### src/rtl/stopwatch_core.sv
// stopwatch_core: hh:mm:ss:cc stopwatch timebase + RUN/STOP/CLEAR control, optional lap hold (STOPWATCH_LAP_EN).
// Latency: o_time updates on the edge that consumes a tick; o_running/o_lap_hold one edge after their pulse.
// Backpressure: none; single-cycle button pulses are consumed in the cycle they arrive.
module stopwatch_core #(
   parameter int CLK_FREQ_HZ = 100_000_000,
   parameter int TICK_HZ     = 100,
   parameter int HOUR_MAX    = 24
) (
   input  logic        clk,
   input  logic        rst,
   input  logic        i_run_stop,
   input  logic        i_clear,
   input  logic        i_mode,
   input  logic        i_lap,
   output logic [31:0] o_time,
   output logic        o_running,
   output logic        o_lap_hold
);

   localparam int DIV   = CLK_FREQ_HZ / TICK_HZ;
   localparam int DIV_W = (DIV > 2) ? $clog2(DIV) : 1;
   localparam logic [DIV_W-1:0] DIV_LAST  = DIV_W'(DIV - 1);
   localparam logic [7:0]       HOUR_LAST = 8'(HOUR_MAX - 1);

   typedef enum logic [1:0] {ST_STOP, ST_RUN, ST_CLEAR} state_t;

   state_t           state_q;
   logic             running_q;
   logic [DIV_W-1:0] div_q, div_d;
   logic [7:0]       hour_q, min_q, sec_q, csec_q;
   logic [7:0]       hour_d, min_d, sec_d, csec_d;
   logic             tick;
   logic [31:0]      live_time;

   // Tick fires on the divider's terminal count, and only while running.
   assign tick      = (state_q == ST_RUN) && (div_q == DIV_LAST);
   assign live_time = {hour_q, min_q, sec_q, csec_q};
   assign o_running = running_q;

   // Control FSM; o_running is registered alongside the state.
   always_ff @(posedge clk or posedge rst) begin
      if (rst) begin
         state_q   <= ST_STOP;
         running_q <= 1'b0;
      end else begin
         case (state_q)
            ST_STOP: begin
               if (i_clear) begin
                  state_q <= ST_CLEAR;
               end else if (i_run_stop) begin
                  state_q   <= ST_RUN;
                  running_q <= 1'b1;
               end
            end
            ST_RUN: begin
               if (i_run_stop) begin
                  state_q   <= ST_STOP;
                  running_q <= 1'b0;
               end
            end
            ST_CLEAR: begin
               state_q <= ST_STOP;
            end
            default: begin
               state_q   <= ST_STOP;
               running_q <= 1'b0;
            end
         endcase
      end
   end

   // Divider advances only in RUN and keeps its phase across STOP; CLEAR rewinds it.
   always_comb begin
      div_d = div_q;
      if (state_q == ST_CLEAR) begin
         div_d = '0;
      end else if (state_q == ST_RUN) begin
         div_d = tick ? '0 : div_q + 1'b1;
      end
   end

   // Carry/borrow chain across csec/sec/min/hour; each field is compared to its limit before stepping.
   always_comb begin
      csec_d = csec_q;
      sec_d  = sec_q;
      min_d  = min_q;
      hour_d = hour_q;
      if (state_q == ST_CLEAR) begin
         csec_d = '0;
         sec_d  = '0;
         min_d  = '0;
         hour_d = '0;
      end else if (tick && !i_mode) begin
         if (csec_q == 8'd99) begin
            csec_d = '0;
            if (sec_q == 8'd59) begin
               sec_d = '0;
               if (min_q == 8'd59) begin
                  min_d  = '0;
                  hour_d = (hour_q == HOUR_LAST) ? 8'd0 : hour_q + 8'd1;
               end else begin
                  min_d = min_q + 8'd1;
               end
            end else begin
               sec_d = sec_q + 8'd1;
            end
         end else begin
            csec_d = csec_q + 8'd1;
         end
      end else if (tick && i_mode) begin
         if (csec_q == 8'd0) begin
            csec_d = 8'd99;
            if (sec_q == 8'd0) begin
               sec_d = 8'd59;
               if (min_q == 8'd0) begin
                  min_d  = 8'd59;
                  hour_d = (hour_q == 8'd0) ? HOUR_LAST : hour_q - 8'd1;
               end else begin
                  min_d = min_q - 8'd1;
               end
            end else begin
               sec_d = sec_q - 8'd1;
            end
         end else begin
            csec_d = csec_q - 8'd1;
         end
      end
   end

   // Divider and time-field registers.
   always_ff @(posedge clk or posedge rst) begin
      if (rst) begin
         div_q  <= '0;
         csec_q <= '0;
         sec_q  <= '0;
         min_q  <= '0;
         hour_q <= '0;
      end else begin
         div_q  <= div_d;
         csec_q <= csec_d;
         sec_q  <= sec_d;
         min_q  <= min_d;
         hour_q <= hour_d;
      end
   end

`ifdef STOPWATCH_LAP_EN
   logic        hold_q;
   logic [31:0] snap_q;

   // Lap hold: RUN pulses toggle and snapshot the pre-edge time; STOP pulses or entering CLEAR release.
   always_ff @(posedge clk or posedge rst) begin
      if (rst) begin
         hold_q <= 1'b0;
         snap_q <= '0;
      end else if (state_q == ST_STOP && i_clear) begin
         hold_q <= 1'b0;
      end else if (state_q == ST_RUN && i_lap) begin
         hold_q <= ~hold_q;
         if (!hold_q) begin
            snap_q <= live_time;
         end
      end else if (state_q == ST_STOP && i_lap) begin
         hold_q <= 1'b0;
      end
   end

   assign o_time     = hold_q ? snap_q : live_time;
   assign o_lap_hold = hold_q;
`else
   logic unused_lap;

   assign unused_lap = i_lap;
   assign o_time     = live_time;
   assign o_lap_hold = 1'b0;
`endif

endmodule
### config.mk
export PLATFORM = asap7
export DESIGN_NAME = stopwatch_core
export DESIGN_NICKNAME = d
export VERILOG_FILES = /design/src/rtl/stopwatch_core.sv
export SDC_FILE = /design/constraint.sdc
export NUM_CORES = 1
export LEC_CHECK = 0
export ABC_AREA = 1
export CAP_MARGIN = 40
export CORE_ASPECT_RATIO = 0.7
export CORE_MARGIN = 1
export CORE_UTILIZATION = 40
export CORNER = TC
export CTS_CLUSTER_SIZE = 16
export DETAILED_ROUTE_END_ITERATION = 16
export DONT_BUFFER_PORTS = 1
export HOLD_SLACK_MARGIN = 15.0
export PLACE_DENSITY = 0.68
export SYNTH_ARGS = -nofsm -noshare
export SYNTH_HDL_FRONTEND = slang
export SYNTH_SLANG_ARGS = --single-unit
### constraint.sdc
# times in ps, capacitances in fF
create_clock -name clk -period 385 [get_ports clk]
set_input_delay 77 -clock clk [delete_from_list [all_inputs] [get_ports clk]]
set_output_delay 77 -clock clk [all_outputs]
set_load 3 [all_outputs]
==> key figures, run 1 <==
Route
  – Detailed router's first-iteration violation count: 150
  – Number of remaining DRC errors: 0
  – Number of iterations in the first detailed-routing pass: 3
  – Detail-routed via count per cell: 6.82
  – Via count: roughly 4900
  – Antenna-violating nets left: 0
  – Wirelength per Cell: 1.89 um
  – Detailed Route WL: 1350 um

Timing
  – Unrepaired setup endpoints after global routing: no
  – Final Hold Vio Count: 0
  – Setup tns final: 0 ps
  – Count of final setup violators: 0
  – Remaining max-slew budget at the tightest pin: 0.612
  – Final period utilization: 0.952
  – Max Transition Viols Final: 0
  – Maximum operating frequency: ~2700 MHz
  – Clock Skews: 5.98 ps
  – Tmin final: 367 ps
  – Pin slew with the least headroom to its limit: 124 ps

Cells and area
  – Finished Core Util: 0.451
  – Area growth from synthesis to layout: 10.6%
  – Number of nets at the end of the flow: 637
  – Post-route cell area: 76.1 um^2
  – Fraction of final layout cells sized beyond drive strength 1: 0.198
  – Multi-input combinational cell area: approximately 43 um^2
  – Sequential cell area in the final layout: 20.8 um^2
  – Number of antenna diodes: 0
  – Number of fill cells in the layout: 861

Logic synthesis
  – Simple logic cell fraction of the synthesized area: 0.358
  – Cell area after synthesis: about 69 um^2
  – Adder-cell share of the synthesized area: 0
  – Average footprint of a synthesized cell: 0.124 um^2
  – Combinational family with the most area after synthesis: simple AND/OR/NAND/NOR gates
  – Synth warnings: 1
  – Post-synthesis sequential element count: 55
  – Sequential-to-total area share from yosys stat: 0.303
  – Compound-cell area share of the yosys netlist: 0.215
  – Post-Syn Instances: 557
  – Xor and xnor area share after synthesis: 0.0466
  – Library cells used by synthesis: 36

Placed design
  – Post-detail-place hpwl: around 1100 um
  – Placement-stage cell area: 74.5 um^2
  – Routability congestion estimate from global placement: 0.575
  – Port bufs: 0

Power
  – LEAKAGE: 55.1 nW
  – Maximum vdd ir drop: 5.03 mV
  – Pwr Density: 10700 nW/um^2
  – Proportion of total power due to net switching: 0.484
  – Overall power of the completed layout: 818 uW
  – Relative contribution of combinational cells to total power: 0.598
  – Fraction of power consumed by the clock network: 0.121
  – P_int: 422 uW
  – Power share of the sequential group: 0.280
  – Net switching power figure: 395 uW

Clocking
  – CTS tree: built
  – Deepest clock path buffer count: 2
  – Root Buffer Master: BUFx4
  – Clock Latency Late Sink: 64 ps
  – Num CTS Buffers: 5
  – H-tree depth: 2
  – CTS sink count: 55
  – Clk pin slew, worst setup/hold paths: 33 ps

Global route
  – Pin count of the biggest net entering global routing: 56
  – Number of global-route vias before repair: 4561
  – GRT Resource Usage Total: 0.0740
  – Global-route wire length before repair: 2220 um
  – Final global-route overflow total: 0

Critical path
  – Worst Reg-to-Reg Cells: 10
  – Longest individual stage delay on the worst path: 91 ps
  – Crit. End Element: flop
  – Cell type of the slowest stage on the worst timing path: DFFASRHQNx1
  – Worst reg2reg path endpoint: hour_q[6]
  – Required time of the worst setup path: 430 ps
  – Cell chain of the critical path: NAND2x2 > NOR2x2 > NAND2x2 > NOR2x2 > AOI21x1 > BUFx3 > AOI21x1 > NAND2x1 > OAI21x1 > OAI21x1
  – Maximum net fanout on the critical path: 8
  – Endpoint arrival time on the critical path: 412 ps
  – Worst R2R Setup Slack: 18 ps
  – Launching element type of the critical path: flop
  – Critical Setup Path Class: reg -> reg
  – Reg2Reg Launch Point: state_q[1]

Die
  – Area inside the core boundary: ~170 um^2
  – Die Width: 17.7 um
  – Total I/O pin count: 40
  – Chip Height: 13.0 um
  – Area of the die: 229 um^2
  – Number of core rows: 40
  – Initial Util: 0.408

Job
  – MaxCap Viol Count: 0

Outcome
  – Result of the run: completed

Hold path
  – Type of the most critical hold path: in -> async
worst max-delay path, delay by kind of cell (launching register included):
kind | cells | cell delay [ps]
AND/OR/NAND/NOR | 5 | 138
flip-flops | 1 | 91
buffers and inverters | 1 | 36
AO/OA/AOI/OAI | 4 | 79
through the flow:
stage	hold WS (ps)	std cells	worst slack (ps)
detailed placement	65.6	702	18.4
finish	18.5	712	18.3
floorplan	62.4	611	24.9
CTS	22.2	711	19.5
global placement	65.2	702	20.5
global route	18.8	712	0.787
cells in the mapped netlist:
cell / instances / area share
AND2x2: 19 / 0.024
AND3x1: 19 / 0.024
AND4x1: 3 / 0.0044
AO21x1: 28 / 0.036
AO22x1: 2 / 0.0038
AO32x1: 4 / 0.0068
AOI211x1: 4 / 0.010
AOI21x1: 14 / 0.024
AOI22x1: 6 / 0.013
BUFx2: 14 / 0.015
BUFx3: 1 / 0.0013
BUFx4f: 1 / 0.0017
BUFx6f: 2 / 0.0042
DFFASRHQNx1: 55 / 0.30
INVx1: 73 / 0.046
INVx2: 5 / 0.0042
INVx4: 1 / 0.0013
INVx6: 1 / 0.0017
NAND2x1: 87 / 0.11
NAND2x2: 10 / 0.021
NAND3x1: 13 / 0.030
NAND3x2: 1 / 0.0042
NOR2x1: 70 / 0.089
NOR2x2: 5 / 0.011
NOR3x1: 8 / 0.019
OA211x2: 1 / 0.0017
OA21x2: 17 / 0.025
OA22x2: 3 / 0.0064
OAI21x1: 49 / 0.083
OAI22x1: 3 / 0.0064
OR2x2: 2 / 0.0025
OR3x1: 12 / 0.015
OR4x1: 2 / 0.0030
TIEHIx1: 1 / 0.00064
TIELOx1: 1 / 0.00064
XOR2x2: 20 / 0.047
metal layers:
metal / global-route usage / wire, um / up-vias
M4: 0.0246 / 132 / 29
M5: 0.0107 / 25 / 0
M2: 0.181 / 563 / 2697
M3: 0.144 / 626 / 246
M7: 0 / 0 / -
M6: 0 / 0 / 0
M1: - / - / 1882
how the worst max path moves through the flow:
stage | start | end | cells past startpoint
CTS | state_q[1] | hour_q[6] | 10
finish | state_q[1] | hour_q[6] | 10
global placement | state_q[0] | hour_q[2] | 13
detailed placement | state_q[1] | hour_q[1] | 10
global route | state_q[1] | hour_q[6] | 10
floorplan | state_q[0] | sec_q[7] | 11
cells in the final DEF (no fill, tap or decap), types with 5 or more instances in the layout:
cell / instances
DFFASRHQNx1: 55
AND3x1: 19
AOI21x1: 14
NAND2x2: 10
BUFx3: 29
AND2x2: 19
INVx1: 72
NOR2x2: 5
OR3x1: 12
AO21x1: 28
OA21x2: 17
INVx2: 6
NAND2x1: 87
AOI22x1: 6
NOR2x1: 70
TIEHIx1: 55
OAI21x1: 49
XOR2x2: 20
BUFx4: 5
NAND3x1: 13
NOR3x1: 8
flip-flops by register name, indices dropped and copies added, names as in the netlist:
signal / cells
min_q: 8
o_running: 1
state_q: 2
sec_q: 8
csec_q: 8
div_q: 20
hour_q: 8
area by class of cell:
type / instances / share of cell area
multi-input cells: 402 / 0.561
repair buffers: 31 / 0.0385
well taps: 80 / 0.0307
tie cells: 56 / 0.0322
clock buffers: 6 / 0.00939
flip-flops and latches: 55 / 0.274
clock inverters: 2 / 0.00556
inverters: 80 / 0.0487
power by group through the flow:
stage	clock [mW]	combinational (mW)	sequential (mW)
after detailed placement	0	0.489	0.234
final	0.0991	0.489	0.229
after global routing	0.106	0.514	0.233
after global placement	0	0.483	0.233
after floorplan	0	0.445	0.218
after CTS	0.101	0.491	0.230
cell families (layout without fill, tap and decap cells):
logic type	count (synthesis)	in the layout
and+or+nand+nor	251	251
other	2	56
AOI/OAI and AO/OA	131	131
buffers and inverters	98	119
xor gates and xnor gates	20	20
DFF	55	55
what timing repair did:
item | 4_1_cts | 5_1_grt
setup buffers | 0 | 0
hold buffers | 1 | 0
endpoints found under the hold margin | 1 | 0
resized for setup | 0 | 0
Power figures use the tool's default switching activity.
==> run 2, diff against run 1 <==
Settings changed: CORE_ASPECT_RATIO 0.7 to not set.
==> key figures, run 2 (synthesis results as in run 1) <==
Global route
  – Number of global-route vias before repair: about 4500
  – GRT Resource Usage Total: 0.0728
  – Final global-route overflow total: 0
  – Global-route wire length before repair: 2170 um
  – Pin count of the biggest net entering global routing: 56

Route
  – Total M4 wirelength after detailed routing: 111 um
  – Via count: 4838
  – Detailed router's first-iteration violation count: 87
  – Detail-routed via count per cell: 6.65
  – Wirelength per Cell: 1.80 um
  – Number of iterations in the first detailed-routing pass: 4
  – Number of remaining DRC errors: 0
  – Length of routed M3 wiring: 677 um
  – Wire length the detailed router placed on M2: 493 um
  – Antenna-violating nets left: 0
  – Detailed Route WL: 1310 um

Clocking
  – Resized cells post-CTS: 0
  – Num CTS Buffers: 5
  – Clk pin slew, worst setup/hold paths: 30 ps
  – H-tree depth: 2
  – Clock Latency Late Sink: between 60 and 70 ps
  – CTS sink count: 55
  – CTS tree: built
  – Root Buffer Master: BUFx4
  – Deepest clock path buffer count: 2

Critical path
  – Crit. End Element: flop
  – Maximum net fanout on the critical path: 12
  – Required time of the worst setup path: 431 ps
  – Worst R2R Setup Slack: around 20 ps
  – Launching element type of the critical path: flop
  – Worst Reg-to-Reg Cells: 8
  – Critical Setup Path Class: reg -> reg
  – Endpoint arrival time on the critical path: 410 ps

Power
  – Fraction of power consumed by the clock network: 0.118
  – LEAKAGE: 55.6 nW
  – Net switching power figure: 385 uW
  – Maximum vdd ir drop: 2.44 mV
  – Pwr Density: 10500 nW/um^2
  – Relative contribution of combinational cells to total power: 0.591
  – P_int: 414 uW
  – Power share of the sequential group: 0.291
  – Proportion of total power due to net switching: 0.481
  – Overall power of the completed layout: 799 uW

Cells and area
  – Fraction of final layout cells sized beyond drive strength 1: 0.198
  – Area growth from synthesis to layout: 10.9%
  – Post-route cell area: 76.3 um^2
  – Most frequent cells in the layout: NAND2x1 (87), INVx1 (72), NOR2x1 (70)
  – Multi-input combinational cell area: 42.7 um^2
  – Number of fill cells in the layout: 875
  – Most common cell after layout, fill and taps aside: NAND2x1
  – Number of flip-flops in the largest register: 20
  – Number of antenna diodes: 0
  – Register with the highest flop count: div_q
  – Number of nets at the end of the flow: 637
  – Sequential cell area in the final layout: 20.8 um^2

Die
  – Area inside the core boundary: roughly 170 um^2
  – Number of core rows: 48
  – Total I/O pin count: 40
  – Die Width: 15.1 um
  – Initial Util: 0.406
  – Area of the die: 228 um^2
  – Chip Height: 15.1 um

Placed design
  – Routability congestion estimate from global placement: 0.572
  – Port bufs: 0
  – Placement-stage cell area: roughly 74 um^2
  – Post-detail-place hpwl: 1010 um

Timing
  – Unrepaired setup endpoints after global routing: no
  – Max Transition Viols Final: 0
  – Count of final setup violators: 0
  – Setup tns final: 0 ps
  – Final Hold Vio Count: 0
  – Clock Skews: 4.22 ps
  – Pin slew with the least headroom to its limit: 124 ps
  – Remaining max-slew budget at the tightest pin: 0.611
  – Maximum operating frequency: approximately 2700 MHz
  – Final period utilization: 0.947
  – Tmin final: 364 ps

Hold path
  – Type of the most critical hold path: in -> async

Outcome
  – Result of the run: completed

Job
  – MaxCap Viol Count: 0
-- run 2: power groups by stage --
stage	registers, mW	clock network, mW	logic, mW
2_1_floorplan	0.218	0	0.445
4_1_cts	0.233	0.0964	0.471
3_5_place_dp	0.237	0	0.469
5_1_grt	0.236	0.101	0.498
6_report	0.233	0.0941	0.472
3_3_place_gp	0.237	0	0.465
-- run 2: final timing paths --
| kind | endpoint | startpoint |
|---|---|---|
| worst max-delay path | sec_q[3] | csec_q[1] |
| worst min-delay path | sec_q[6] | rst |
| worst max register to register | sec_q[3] | csec_q[1] |
| worst min register to register | div_q[16] | div_q[16] |
| max in group asynchronous | div_q[14] | rst |
| min in group clk | state_q[0] | i_run_stop |
-- run 2: final cells by class --
type                    instances  area share
tie cells                      56      0.0321
multi-input cells             402       0.559
well taps                      96      0.0367
flip-flops and latches         55       0.273
repair buffers                 31      0.0392
inverters                      80      0.0485
clock buffers                   8      0.0113
-- run 2: worst max-delay path, stage by stage, from the launching register on --
cell	delay (ps)
DFFASRHQNx1	75
NAND2x1	32
NOR2x1	30
NAND3x1	27
NOR2x1	28
NAND2x1	30
AOI21x1	35
NAND2x2	47
OA21x2	37
-- run 2: routing by layer --
| layer | global-route usage | vias to the layer above | share of wire |
|---|---|---|---|
| M3 | 0.155 | 221 | 0.52 |
| M6 | 0 | 0 | 0 |
| M2 | 0.160 | 2706 | 0.38 |
| M4 | 0.0232 | 29 | 0.085 |
| M7 | 0 | - | 0 |
| M5 | 0.0135 | 0 | 0.021 |
| M1 | - | 1882 | - |
-- run 2: repair_timing --
item | CTS | global route
gates cloned | 0 | 0
hold buffers | 1 | 0
pin swaps | 0 | 2
setup buffers | 1 | 5
setup endpoints to repair | 4 | 4
hold endpoints to repair | 1 | 0
-- run 2: metrics by stage --
stage	instances	util	hold slack (ps)	setup WS (ps)
after floorplan	611	-	62.4	24.9
after global placement	712	0.440	65.0	-2.86
after detailed placement	712	0.440	66.7	-9.45
after CTS	722	0.446	24.3	1.36
after global routing	728	0.451	19.7	6.10
final	728	0.451	20.0	20.6
==> run 3, diff against run 2 <==
Settings changed: CELL_PAD_IN_SITES_DETAIL_PLACEMENT set to 1, CELL_PAD_IN_SITES_GLOBAL_PLACEMENT set to 1, PLACE_DENSITY 0.68 to 0.79.
==> key figures, run 3 (synthesis results as in run 1) <==
Cells and area
  – Register with the highest flop count: div_q
  – Most common cell after layout, fill and taps aside: NAND2x1
  – Area growth from synthesis to layout: 12.3%
  – Number of antenna diodes: 0
  – Number of fill cells in the layout: roughly 1100
  – Fraction of final layout cells sized beyond drive strength 1: 0.208
  – Most frequent cells in the layout: NAND2x1 (87), INVx1 (72), NOR2x1 (70)
  – Post-route cell area: 77.3 um^2
  – Number of flip-flops in the largest register: 20
  – Number of nets at the end of the flow: 645

Die
  – Area of the die: around 230 um^2
  – Initial Util: 0.406
  – Number of core rows: 48
  – Die Width: 15.1 um
  – Total I/O pin count: 40
  – Area inside the core boundary: 169 um^2
  – Chip Height: 15.1 um

Power
  – Pwr Density: ~11000 nW/um^2
  – P_int: 431 uW
  – Overall power of the completed layout: 830 uW
  – LEAKAGE: 57.0 nW
  – Fraction of power consumed by the clock network: 0.123
  – Relative contribution of combinational cells to total power: 0.606
  – Net switching power figure: ~400 uW
  – Proportion of total power due to net switching: 0.481
  – Power share of the sequential group: 0.271
  – Maximum vdd ir drop: 2.50 mV

Global route
  – GRT Resource Usage Total: 0.0810
  – Number of global-route vias before repair: 4808
  – Pin count of the biggest net entering global routing: 56
  – Global-route wire length before repair: between 2000 and 2500 um
  – Final global-route overflow total: 0

Critical path
  – CP Buf/Inv Count: 2
  – Cell chain of the critical path: BUFx3 > BUFx3 > NOR2x1 > NAND2x1 > NOR2x1 > NAND2x1 > NOR2x2 > NAND2x1 > NAND2x2 > NAND2x1 > OA21x2
  – Critical Path Most Common Cell: NAND2x1
  – Critical Setup Path Class: reg -> reg
  – Critical path's top delay family: simple AND/OR/NAND/NOR gates
  – Longest individual stage delay on the worst path: 76 ps
  – Crit. End Element: flop
  – Required time of the worst setup path: 432 ps
  – Cell type of the slowest stage on the worst timing path: DFFASRHQNx1
  – Maximum net fanout on the critical path: 12
  – Launching element type of the critical path: flop
  – Endpoint arrival time on the critical path: 417 ps

Timing
  – Max Transition Viols Final: 0
  – Final period utilization: 0.961
  – Tmin final: 370 ps
  – Count of final setup violators: 0
  – Pin slew with the least headroom to its limit: 96.3 ps
  – Maximum operating frequency: 2700 MHz
  – Clock Skews: between 5 and 6 ps
  – Final Hold Vio Count: 0
  – Unrepaired setup endpoints after global routing: no
  – Remaining max-slew budget at the tightest pin: 0.699

Route
  – Detailed router's first-iteration violation count: 55
  – Via count: 4921
  – Antenna-violating nets left: 0
  – Detail-routed via count per cell: 6.69
  – Number of iterations in the first detailed-routing pass: 3
  – Wirelength per Cell: 2.03 um
  – Number of remaining DRC errors: 0
  – Detailed Route WL: approximately 1500 um

Clocking
  – Clk pin slew, worst setup/hold paths: around 31 ps
  – Deepest clock path buffer count: 2
  – Root Buffer Master: BUFx4
  – CTS tree: built
  – H-tree depth: 2
  – Clock Latency Late Sink: 63 ps
  – CTS sink count: 55
  – Num CTS Buffers: 5

Placed design
  – Post-detail-place hpwl: roughly 1100 um
  – Port bufs: 0
  – Routability congestion estimate from global placement: 0.550
  – Placement-stage cell area: 74.7 um^2

Outcome
  – Result of the run: completed

Hold path
  – Type of the most critical hold path: in -> reg

Job
  – MaxCap Viol Count: 0
==> run 3: metrics by stage <==
stage	cells	setup TNS (ps)	utilization	hold slack, ps	setup WS (ps)
after floorplan	611	0	-	62.4	24.9
after global placement	714	0	0.441	64.8	7.75
after detailed placement	714	-2.58	0.441	65.3	-2.58
after CTS	724	0	0.448	24.8	4.45
after global routing	736	0	0.456	23.0	0.585
final	736	0	0.456	25.9	14.9
==> run 3: power groups by stage <==
| stage | sequential, mW | clock [mW] | combinational, mW |
|---|---|---|---|
| 3_5_place_dp | 0.230 | 0 | 0.493 |
| 3_3_place_gp | 0.228 | 0 | 0.482 |
| 5_1_grt | 0.229 | 0.109 | 0.528 |
| 6_report | 0.225 | 0.102 | 0.503 |
| 2_1_floorplan | 0.218 | 0 | 0.445 |
| 4_1_cts | 0.225 | 0.103 | 0.495 |
==> run 3: final timing paths <==
kind	start	endpoint	slack (ps)	cells after the start
max	state_q[0]	sec_q[3]	15	11
min reg2reg	div_q[16]	div_q[16]	64	1
min in group asynchronous	rst	sec_q[7]	27	2
max in group asynchronous	rst	div_q[10]	286	3
max reg2reg	state_q[0]	sec_q[3]	15	11
min	i_clear	state_q[1]	26	2
==> run 3: routing by layer <==
metal,vias up,wire [um],global-route usage
M7,-,0,0
M6,0,0,0
M5,0,29,0.0135
M4,28,97,0.0229
M3,186,811,0.180
M2,2809,553,0.173
M1,1898,-,-
==> run 3: repair_timing <==
action	in CTS	in global routing
hold buffers	1	1
gates cloned	0	0
setup buffers	1	9
pin swaps	0	2
gates resized for setup	0	0
hold endpoints to repair	1	15
endpoints found under the setup margin	1	4
==> run 3: area by class of cell <==
class / instances / area [um^2] / share of cell area
clock buffers: 7 / 0.889 / 0.0115
repair buffers: 39 / 3.85 / 0.0498
tie cells: 56 / 2.45 / 0.0317
inverters: 80 / 3.70 / 0.0479
flip-flops and latches: 55 / 20.8 / 0.270
clock inverters: 1 / 0.0729 / 0.000943
well taps: 96 / 2.80 / 0.0362
multi-input cells: 402 / 42.7 / 0.552
